==> config.mk <==
export PLATFORM = ihp-sg13g2
export DESIGN_NAME = popcount_pipe
export DESIGN_NICKNAME = d
export VERILOG_FILES = /design/src/rtl/popcount_pipe.sv
export SDC_FILE = /design/constraint.sdc
export NUM_CORES = 1
export LEC_CHECK = 0
export CORE_ASPECT_RATIO = 1.2
export CORE_MARGIN = 25
export CORE_UTILIZATION = 55
export DETAILED_ROUTE_END_ITERATION = 10
export DONT_BUFFER_PORTS = 1
export GPL_TIMING_DRIVEN = 0
export PLACE_DENSITY = 0.75
export SKIP_LAST_GASP = 1
export SYNTH_ARGS = -nofsm -noshare
export SYNTH_HDL_FRONTEND = slang
export SYNTH_SLANG_ARGS = --single-unit
==> constraint.sdc <==
create_clock -name clk -period 3.1 [get_ports clk]
set_input_delay 0.62 -clock clk [delete_from_list [all_inputs] [get_ports clk]]
set_output_delay 0.62 -clock clk [all_outputs]
set_load 0.02 [all_outputs]
==> src/rtl/popcount_pipe.sv <==
// popcount_pipe: fully pipelined population counter.
//   Counts the ones in a WIDTH-bit word through a registered adder tree
//   (one register level per tree level, LVL = log2(WIDTH) levels), so one
//   word per cycle goes in and the result appears LVL edges later.
//   A side-band shift register carries valid/mode/threshold alongside the
//   tree. A saturating accumulator sums counts of mode=1 results.
// Ports:
//   clk, rst            clock (rising edge), async active-high reset
//   in_valid            qualifies in_data/in_mode/in_thr this cycle
//   in_data [WIDTH]     word to count
//   in_mode             0 = count only, 1 = count and accumulate
//   in_thr  [CNT_W]     threshold compared against this word's count
//   acc_clear           synchronous accumulator clear
//   out_valid           one-cycle result pulse per input word
//   out_count [CNT_W]   number of ones in the word
//   out_ge              out_count >= threshold of the same word
//   acc_value [ACC_W]   saturating running total
//   acc_sat             sticky saturation flag

// One tree node: registered sum of two IW-bit partial sums, IW+1 bits out.
module popcount_node #(
  parameter int IW = 1
) (
  input  logic          clk,
  input  logic          rst,
  input  logic [IW-1:0] a,
  input  logic [IW-1:0] b,
  output logic [IW:0]   sum
);
  always_ff @(posedge clk or posedge rst) begin
    if (rst) sum <= '0;
    else     sum <= {1'b0, a} + {1'b0, b};
  end
endmodule

module popcount_pipe #(
  parameter  int WIDTH = 32,           // power of two, 2..256
  parameter  int ACC_W = 16,           // must be >= CNT_W
  localparam int LVL   = $clog2(WIDTH),
  localparam int CNT_W = LVL + 1
) (
  input  logic             clk,
  input  logic             rst,
  input  logic             in_valid,
  input  logic [WIDTH-1:0] in_data,
  input  logic             in_mode,
  input  logic [CNT_W-1:0] in_thr,
  input  logic             acc_clear,
  output logic             out_valid,
  output logic [CNT_W-1:0] out_count,
  output logic             out_ge,
  output logic [ACC_W-1:0] acc_value,
  output logic             acc_sat
);

  // All tree levels live in one flat vector. Level k holds WIDTH>>k partial
  // sums of k+1 bits each; lvl_off(k) is the bit offset where level k starts.
  // Level 0 is the raw input word.
  function automatic int lvl_off(input int k);
    int o;
    o = 0;
    for (int j = 0; j < k; j++) o += (WIDTH >> j) * (j + 1);
    return o;
  endfunction

  localparam int TREE_W = lvl_off(LVL + 1);
  localparam int FIN    = lvl_off(LVL);

  logic [TREE_W-1:0] tree;

  assign tree[WIDTH-1:0] = in_data;

  // Data registers load every cycle regardless of valid; only the output
  // valid and the accumulator look at the carried valid bit.
  for (genvar k = 1; k <= LVL; k++) begin : g_lvl
    for (genvar i = 0; i < (WIDTH >> k); i++) begin : g_node
      localparam int SRC = lvl_off(k - 1) + 2 * i * k;
      localparam int DST = lvl_off(k) + i * (k + 1);
      popcount_node #(.IW(k)) u_node (
        .clk (clk),
        .rst (rst),
        .a   (tree[SRC +: k]),
        .b   (tree[SRC + k +: k]),
        .sum (tree[DST +: k + 1])
      );
    end
  end

  assign out_count = tree[FIN +: CNT_W];

  // Side-band pipe, stage s aligned with tree level s.
  logic [LVL:1]            vld_pipe;
  logic [LVL:1]            mode_pipe;
  logic [LVL:1][CNT_W-1:0] thr_pipe;

  always_ff @(posedge clk or posedge rst) begin
    if (rst) begin
      vld_pipe  <= '0;
      mode_pipe <= '0;
      // All-ones exceeds any count, so out_ge reads 0 out of reset.
      thr_pipe  <= '1;
    end else begin
      vld_pipe[1]  <= in_valid;
      mode_pipe[1] <= in_mode;
      thr_pipe[1]  <= in_thr;
      for (int s = 2; s <= LVL; s++) begin
        vld_pipe[s]  <= vld_pipe[s-1];
        mode_pipe[s] <= mode_pipe[s-1];
        thr_pipe[s]  <= thr_pipe[s-1];
      end
    end
  end

  assign out_valid = vld_pipe[LVL];
  assign out_ge    = (out_count >= thr_pipe[LVL]);

  // Accumulator: one spare bit detects overflow before clamping. A clear in
  // the same cycle as an update zeroes the base first, then adds.
  logic             acc_upd;
  logic [ACC_W:0]   acc_base;
  logic [ACC_W:0]   acc_sum;

  assign acc_upd  = out_valid & mode_pipe[LVL];
  assign acc_base = acc_clear ? '0 : {1'b0, acc_value};
  assign acc_sum  = acc_base + {{(ACC_W + 1 - CNT_W){1'b0}}, out_count};

  always_ff @(posedge clk or posedge rst) begin
    if (rst) begin
      acc_value <= '0;
      acc_sat   <= 1'b0;
    end else if (acc_upd) begin
      acc_value <= acc_sum[ACC_W] ? '1 : acc_sum[ACC_W-1:0];
      acc_sat   <= (acc_sat & ~acc_clear) | acc_sum[ACC_W];
    end else if (acc_clear) begin
      acc_value <= '0;
      acc_sat   <= 1'b0;
    end
  end

endmodule

==> results of run 1 <==
## metrics by stage
stage | cells | cell area [sq um] | setup slack [ns]
2_1_floorplan | 503 | 10700 | 1.01
3_3_place_gp | 503 | 10700 | 0.669
3_5_place_dp | 534 | 11000 | 1.01
4_1_cts | 598 | 12600 | 0.942
5_1_grt | 598 | 12600 | 0.818
6_report | 598 | 12600 | 0.968
## Yosys cell counts, drive strengths merged, types with 6 or more instances
master,instances,area share (%)
dfrbpq,145,66
xor2,49,6.6
nand2,48,3.2
nor2,40,2.7
xnor2,38,5.1
o21ai,33,2.8
a21oi,29,2.4
and2,25,2.1
inv,20,1.0
buf,12,1.0
nand3,11,0.93
a221oi,8,1.1
nor2b,7,0.59
nor3,6,0.51
## final cells by class
class,count,share of cell area [%]
clock buffer,49,12.0
multi-input combinational,326,27.2
clock inverter,15,0.650
buffer,12,0.882
timing repair buffer,31,1.79
sequential,145,56.6
inverter,20,0.882
## kinds of logic (layout without fill, tap and decap cells)
logic type	Yosys count	in the layout	synth area share [%]
compound gates	77	77	7.09
flops	145	145	66.1
mux	4	4	0.676
xor+xnor	87	87	11.8
buf+inv	32	127	2.04
simple gates	158	158	12.3
## how the worst min path moves through the flow
stage                                      start                endpoint  depth (start not counted)
final                     thr_pipe[18]$_DFF_PP1_  thr_pipe[24]$_DFF_PP1_                          0
after global routing       vld_pipe[2]$_DFF_PP0_   vld_pipe[3]$_DFF_PP0_                          0
after CTS                 thr_pipe[18]$_DFF_PP1_  thr_pipe[24]$_DFF_PP1_                          0
after detailed placement   thr_pipe[7]$_DFF_PP1_  thr_pipe[13]$_DFF_PP1_                          0
after global placement     vld_pipe[4]$_DFF_PP0_   vld_pipe[5]$_DFF_PP0_                          0
after floorplan           mode_pipe[1]$_DFF_PP0_  mode_pipe[2]$_DFF_PP0_                          0
## sequential cells by signal, indices dropped and copies added, names as in the netlist
| register | cells |
|---|---|
| mode_pipe | 5 |
| acc_sat | 1 |
| acc_value | 16 |
| g_lvl.g_node.u_node.sum | 88 |
| vld_pipe | 5 |
| thr_pipe | 30 |
## per-layer routing
metal | GRT usage (%) | routed length, microns
Metal2 | 15.4 | 8020
Metal3 | 7.98 | 5860
Metal4 | 0.135 | 632
Metal5 | 0 | 0
## power by group through the flow
| stage | combinational [mW] | clock, mW | sequential [mW] |
|---|---|---|---|
| after floorplan | 0.560 | 0 | 3.09 |
| after global placement | 0.619 | 0 | 3.13 |
| after detailed placement | 0.672 | 0 | 3.13 |
| after CTS | 0.676 | 2.21 | 3.12 |
| after global routing | 0.768 | 2.29 | 3.14 |
| final | 0.678 | 2.17 | 3.11 |
==> results_dict.tcl, run 1 <==
set metrics [dict create \
    status "finished with violations" \
    violations "fanout limit" \
    crit_arrival_ns 1.51 \
    holdBufCountCts 0 \
    crit_end "out_ge" \
    initial_core_util_pct 56.1 \
    dieHeight_microns 203 \
    via_count 3566 \
    slowest_delay_ns 0.26 \
    yosys_register_bits 145 \
    syn_inst 503 \
    required_ns 2.48 \
    ys.flop_type "dfrbpq_1" \
    setup_viol_count_final 0 \
    grt-ovfl-total 0 \
    drc 0 \
    multi_input_area_sq_mm 0.00342 \
    drive_gt1_share_pct 9.03 \
    first_global_vias 3502 \
    combPwrFrac_pct 11.4 \
    first_pass_iters 4 \
    crit_type "reg2out" \
    first_iter_violations 183 \
    relSlewSlack_pct 87.0 \
    die_w_microns 178 \
    fin_crit_ns 2.13 \
    mostFrequentLayoutCell "dfrbpq_1" \
    p_seq_share_pct 52.2 \
    swShare_pct 19.6 \
    r2r_slack_ns 1.02 \
    end_kind "output pin" \
    ys_warn_count 1 \
    crit_cells 8 \
    p_switching_mw 1.17 \
    cap_viol_max_count 0 \
    clock-sinks 145 \
    internal_power_mw 4.79 \
    worstPathMaxFanout 8 \
    ctsResizeCount 0 \
    power_frac_clock_pct 36.5 \
    fin_util_pct 65.5 \
    rsz0062_at_grt "no" \
    rows 40 \
    cts_made_buffers 49 \
    grt_use_total_pct 5.69 \
    taps 0 \
    finalMaxSlewViolations 0 \
    irDropWorstVdd_mv 17.0 \
    finalHoldViolations 0 \
    worst_path_dominant_cell_family "simple AND/OR/NAND/NOR gates" \
    dpl.hpwl_microns 10600 \
    synth_nets 546 \
    core-area_sq_mm 0.0192 \
    diodes 0 \
    tightest_slew_ns 0.326 \
    power_mw 5.96 \
    area_growth_pct 16.9 \
    portBuffers 0 \
    synth.distinct_cells 28 \
    clk_pin_slew_ns 0.03 \
    fin_nets 628 \
    synth-seq-area-share_pct 66.1 \
    r2r_cells 10 \
    htreeDepth 5 \
    period_share_pct 68.8 \
    wl_microns 14500 \
    fill_cells 825 \
    antenna_found_initial 0 \
    crit_path_start_kind "flop" \
    fanout_violations 1 \
    synth_area_sq_mm 0.0107 \
    grt_max_degree 17 \
    syn_avg_cell_area_sq_um 21.4 \
    skew_ns 0.00627 \
    rr_startpoint "g_lvl[5].g_node[0].u_node.sum[2]$_DFF_PP0_" \
    cts_setup_buffers 0 \
    cp_slowest_cell "dfrbpq_1" \
    clkLatencyLatePin_ns 0.36 \
    cts-root-buf "buf_8" \
    timing.rr.end "acc_value[7]$_DFFE_PP0P_" \
    path_buf_inv 2 \
    setup-tns-final_ns 0 \
    place_congestion 0.544 \
    hold_ws_ns 0.189 \
    grt_pass1_wl_microns 23400 \
    cp_cell_sequence "buf_1 -> buf_1 -> nand2_1 -> nand3_1 -> a221oi_1 -> a21oi_1 -> o21ai_1 -> nand2_1" \
    layout_common_cells "dfrbpq_1 (145), xor2_1 (49), nand2_1 (48), nor2_1 (40), buf_1 (39)" \
    routed_via_density 5.96 \
    seq_area_sq_mm 0.00710 \
    cts_buffer_depth 3 \
    wire_per_inst_microns 24.3 \
    p_per_area_mw_per_mm2 475 \
    cts_tree "built" \
    fmax_mhz 469 \
    dieArea_sq_mm 0.0361 \
    io_pins 68 \
    worstSetupStartpoint "g_lvl[5].g_node[0].u_node.sum[4]$_DFF_PP0_" \
    p_leak_nw 519 \
    hold_class "reg2reg" \
    postRouteAntennaNets 0 \
]
No activity file was read; power rests on OpenSTA's default activity.
==> inputs of run 2 (changes only) <==
- CORE_UTILIZATION: 55 -> 61
- PLACE_DENSITY: 0.75 -> 0.79
- clock period: 3.1 -> 2.22 ns (I/O delays scaled with it)
==> run 2 against run 1 <==
Against the previous run: the run still ends with fanout limit unresolved; sequential power grew 40%; first-iteration DRC count shrank 8.7%; global-route usage grew 0.47 points; worst hold slack lost 0.077 ns; critical path type is now reg2reg; via count shrank 0.53%; clock skew shrank 0.0015 ns; critical path depth grew 2; non-clock buffer count grew 2; register-to-register slack lost 0.79 ns; count of clock-buffer cells in the layout is the same; clock power grew 40%.
==> results_dict.tcl, run 2 (synthesized netlist as in run 1, its figures left out) <==
set metrics [dict create \
    status "finished with violations" \
    violations "fanout limit" \
    drive_gt1_share_pct 9.00 \
    diodes 0 \
    clk_pin_slew_ns 0.02 \
    grt_max_degree 17 \
    setup-tns-final_ns 0 \
    reg_top3 "g_lvl.g_node.u_node.sum x88, thr_pipe x30, acc_value x16" \
    period_share_pct 89.7 \
    dieHeight_microns 195 \
    via_count 3547 \
    internal_power_mw 6.70 \
    cap_viol_max_count 0 \
    layout_common_cells "dfrbpq_1 (145), xor2_1 (49), nand2_1 (48), buf_1 (41), nor2_1 (40)" \
    cts_made_buffers 49 \
    first_iter_violations 167 \
    htreeDepth 5 \
    dp_slack_ns 0.166 \
    crit_path_start_kind "flop" \
    clock-sinks 145 \
    wirelength_metal2_microns 8710 \
    first_global_vias 3459 \
    swShare_pct 19.8 \
    wl_metal4_microns 550 \
    combPwrFrac_pct 11.5 \
    antenna_found_initial 0 \
    postRouteAntennaNets 0 \
    route.metal3.wl_microns 5540 \
    end_kind "flop" \
    fmax_mhz 502 \
    cts-root-buf "buf_8" \
    wire_per_inst_microns 24.7 \
    crit_arrival_ns 2.24 \
    grt-ovfl-total 0 \
    grt_use_total_pct 6.15 \
    relSlewSlack_pct 87.7 \
    taps 0 \
    first_pass_iters 4 \
    skew_ns 0.00474 \
    required_ns 2.47 \
    rows 38 \
    core-area_sq_mm 0.0173 \
    io_pins 68 \
    largest_reg_flops 88 \
    setup_slack_ns 0.229 \
    portBuffers 0 \
    place_congestion 0.527 \
    fin_crit_ns 1.99 \
    tightest_slew_ns 0.308 \
    mostFrequentLayoutCell "dfrbpq_1" \
    routed_via_density 5.91 \
    initial_core_util_pct 62.1 \
    p_leak_nw 401 \
    p_per_area_mw_per_mm2 665 \
    finalMaxSlewViolations 0 \
    p_switching_mw 1.66 \
    regMostFlops "g_lvl.g_node.u_node.sum" \
    power_frac_clock_pct 36.4 \
    grt_pass1_wl_microns 23400 \
    area_growth_pct 17.0 \
    cts_buffer_depth 3 \
    p_seq_share_pct 52.1 \
    wl_microns 14800 \
    dieArea_sq_mm 0.0334 \
    dpl.hpwl_microns 10500 \
    ctsResizeCount 0 \
    irDropWorstVdd_mv 15.5 \
    rsz0062_at_grt "no" \
    fin_nets 630 \
    setup_viol_count_final 0 \
    clkLatencyLatePin_ns 0.36 \
    worstPathMaxFanout 8 \
    hold_class "in2reg" \
    cts_tree "built" \
    fanout_violations 1 \
    finalHoldViolations 0 \
    die_w_microns 171 \
    crit_type "reg2reg" \
    fill_cells 681 \
    drc 0 \
]
[run 2: cell count changes in the layout (fill, tap and decap cells not counted)]
| cell | before | now |
|---|---|---|
| buf_1 | 39 | 41 |
[run 2: worst paths after layout]
check	startpoint	to	slack, ns	cells past startpoint
hold reg to reg	thr_pipe[10]$_DFF_PP1_	thr_pipe[16]$_DFF_PP1_	0.19	0
min in group asynchronous	rst	acc_value[9]$_DFFE_PP0P_	0.50	3
setup / recovery	g_lvl[5].g_node[0].u_node.sum[2]$_DFF_PP0_	acc_value[7]$_DFFE_PP0P_	0.23	10
hold / removal	in_valid	vld_pipe[1]$_DFF_PP0_	0.11	0
setup reg to reg	g_lvl[5].g_node[0].u_node.sum[2]$_DFF_PP0_	acc_value[7]$_DFFE_PP0P_	0.23	10
max in group asynchronous	rst	thr_pipe[5]$_DFF_PP1_	1.01	6
[run 2: power by group through the flow]
stage	registers, mW	logic, mW	clock network, mW
final	4.35	0.961	3.04
after global placement	4.37	0.867	0
after global routing	4.39	1.07	3.20
after detailed placement	4.38	0.941	0
after CTS	4.36	0.955	3.09
after floorplan	4.31	0.782	0
[run 2: layer usage]
| layer | GRT usage [%] | part of all wire, % | vias to the layer above |
|---|---|---|---|
| Metal5 | 0 | 0 | - |
| Metal4 | 0 | 3.7 | 0 |
| Metal3 | 8.28 | 37 | 84 |
| Metal2 | 17.2 | 59 | 1494 |
| Metal1 | - | - | 1969 |
[run 2: area by class of cell]
class                      count  area, sq um  area share [%]
clock buffer                  49         1500            12.0
inverter                      20          111           0.881
buffer                        12          111           0.881
sequential                   145         7100            56.5
timing repair buffer          33          240            1.91
multi-input combinational    326         3420            27.2
clock inverter                15         81.6           0.650
[run 2: critical path, stage by stage, from the launching register on]
cell      delay [ns]
dfrbpq_1        0.23
buf_1           0.13
buf_1           0.15
a221oi_1        0.33
o21ai_1         0.16
a221oi_1        0.25
nor3_1          0.10
buf_4           0.10
buf_1           0.14
or4_1           0.21
and3_1          0.09
[run 2: what timing repair did]
item | CTS | global route
setup buffers | 0 | 1
hold buffers | 0 | 0
setup endpoints to repair | 0 | 1
[run 2: metrics by stage]
stage               cells  total power, mW  hold WS (ns)  utilization, %  instance area, sq um
floorplan             503             5.10         0.184               -                 10700
global placement      503             5.23         0.184            62.1                 10700
detailed placement    535             5.32         0.184            63.4                 11000
CTS                   599             8.40        0.0913            72.6                 12600
global route          600             8.66        0.0780            72.6                 12600
finish                600             8.35         0.112            72.6                 12600
==> inputs of run 3 (changes only) <==
- CORE_UTILIZATION: 61 -> 60
- PLACE_DENSITY: 0.79 -> 0.78
- REMOVE_ABC_BUFFERS: not set -> 1
==> run 3 against run 2 <==
Against the previous run: the flow still finishes with violations (fanout limit); register-to-register slack better by 0.02 ns; clock power hardly changed; sequential share of layout area is 0.44 points higher; cell count is 1.8% lower; worst hold slack worse by 0.00062 ns; wire length is 1.3% lower; clock skew is 0.0055 ns higher; die area is 1.2% higher; design area is 0.76% lower; sequential cell count stayed put; largest cell class unchanged; largest power group unchanged.
==> results_dict.tcl, run 3 (synthesized netlist as in run 1, its figures left out) <==
set metrics [dict create \
    hold_class "in2reg" \
    skew_ns 0.0102 \
    first_pass_iters 4 \
    cts_made_buffers 49 \
    layout_common_cells "dfrbpq_1 (145), xor2_1 (49), nand2_1 (48), nor2_1 (40), xnor2_1 (38)" \
    required_ns 2.46 \
    p_per_area_mw_per_mm2 667 \
    power_mw 8.32 \
    irDropWorstVdd_mv 5.37 \
    mostFrequentLayoutCell "dfrbpq_1" \
    taps 0 \
    portBuffers 0 \
    hold_ws_ns 0.111 \
    drc 0 \
    cts_buffer_depth 3 \
    end_kind "flop" \
    grt_use_total_pct 6.09 \
    relSlewSlack_pct 88.7 \
    violations "fanout limit" \
    rows 38 \
    io_pins 68 \
    first_global_vias 3505 \
    worst_path_dominant_cell_family "buffers and inverters" \
    wire_per_inst_microns 24.8 \
    cp_slowest_cell "buf_1" \
    slowest_delay_ns 0.23 \
    crit_arrival_ns 2.21 \
    first_iter_violations 196 \
    area_growth_pct 16.1 \
    place_congestion 0.524 \
    initial_core_util_pct 61.6 \
    worstPathMaxFanout 8 \
    grt-ovfl-total 0 \
    path_buf_inv 4 \
    wl_microns 14600 \
    setup-tns-final_ns 0 \
    drive_gt1_share_pct 8.66 \
    fin_crit_ns 1.97 \
    setup_viol_count_final 0 \
    fin_nets 619 \
    finalHoldViolations 0 \
    crit_type "reg2reg" \
    reg_top3 "g_lvl.g_node.u_node.sum x88, thr_pipe x30, acc_value x16" \
    fmax_mhz 509 \
    cp_common_cell "buf_1" \
    die_w_microns 172 \
    grt_max_degree 24 \
    clkLatencyLatePin_ns 0.37 \
    cp_cell_sequence "buf_1 -> buf_1 -> a221oi_1 -> o21ai_1 -> a221oi_1 -> buf_2 -> nor3_2 -> buf_1 -> or4_1 -> and3_1" \
    dpl.hpwl_microns 10400 \
    regMostFlops "g_lvl.g_node.u_node.sum" \
    core-area_sq_mm 0.0174 \
    dieHeight_microns 197 \
    routed_via_density 5.96 \
    tightest_slew_ns 0.284 \
    antenna_found_initial 0 \
    via_count 3509 \
    period_share_pct 88.6 \
    rsz0062_at_grt "no" \
    status "finished with violations" \
    largest_reg_flops 88 \
    crit_path_start_kind "flop" \
    diodes 0 \
    p_leak_nw 414 \
    clk_pin_slew_ns 0.03 \
    fill_cells 697 \
    cts_tree "built" \
    cap_viol_max_count 0 \
    finalMaxSlewViolations 0 \
    postRouteAntennaNets 0 \
    htreeDepth 5 \
    clock-sinks 145 \
    dieArea_sq_mm 0.0338 \
    grt_pass1_wl_microns 23400 \
    cts-root-buf "buf_8" \
    fanout_violations 1 \
]
run 3: cell count changes in the layout (fill, tap and decap cells not counted):
cell / previous run / this run
nor3_2: 0 / 1
buf_1: 41 / 33
buf_4: 3 / 0
inv_1: 34 / 35
nor3_1: 6 / 5
inv_2: 1 / 0
run 3: final timing paths:
check	start	end	slack [ns]	depth (start not counted)
hold / removal	in_mode	mode_pipe[1]$_DFF_PP0_	0.11	0
max in group asynchronous	rst	g_lvl[2].g_node[0].u_node.sum[1]$_DFF_PP0_	1.07	5
setup reg to reg	g_lvl[5].g_node[0].u_node.sum[2]$_DFF_PP0_	acc_value[7]$_DFFE_PP0P_	0.25	10
hold reg to reg	mode_pipe[4]$_DFF_PP0_	mode_pipe[5]$_DFF_PP0_	0.19	0
min in group asynchronous	rst	g_lvl[1].g_node[11].u_node.sum[1]$_DFF_PP0_	0.55	3
setup / recovery	g_lvl[5].g_node[0].u_node.sum[2]$_DFF_PP0_	acc_value[7]$_DFFE_PP0P_	0.25	10
run 3: cell type report:
type,count,area (sq um),share of cell area (%)
timing repair buffer,34,249,1.99
clock buffer,49,1500,12.1
clock inverter,15,81.6,0.655
inverter,20,109,0.873
sequential,145,7100,57.0
multi-input combinational,326,3430,27.5
run 3: power breakdown:
group	internal, mW	switching (mW)
Combinational	0.442	0.491
Clock	2.15	0.881
Sequential	4.08	0.273
Total	6.68	1.65
run 3: layer usage:
layer	global-route usage [%]	wire (microns)
Metal2	16.5	8550
Metal3	8.44	5640
Metal4	0.222	403
Metal5	0	0
run 3: timing repair:
item / CTS / global route
setup buffers: 0 / 1
resized for setup: 0 / 1
endpoints found under the setup margin: 0 / 4
hold buffers: 0 / 0
run 3: stage by stage:
stage / utilization (%) / area [sq um] / cells / worst slack, ns
2_1_floorplan: - / 10600 / 491 / -0.905
3_3_place_gp: 60.9 / 10600 / 491 / -1.49
3_5_place_dp: 62.3 / 10900 / 524 / 0.229
4_1_cts: 71.4 / 12500 / 588 / 0.201
5_1_grt: 71.5 / 12500 / 589 / 0.0672
6_report: 71.5 / 12500 / 589 / 0.254
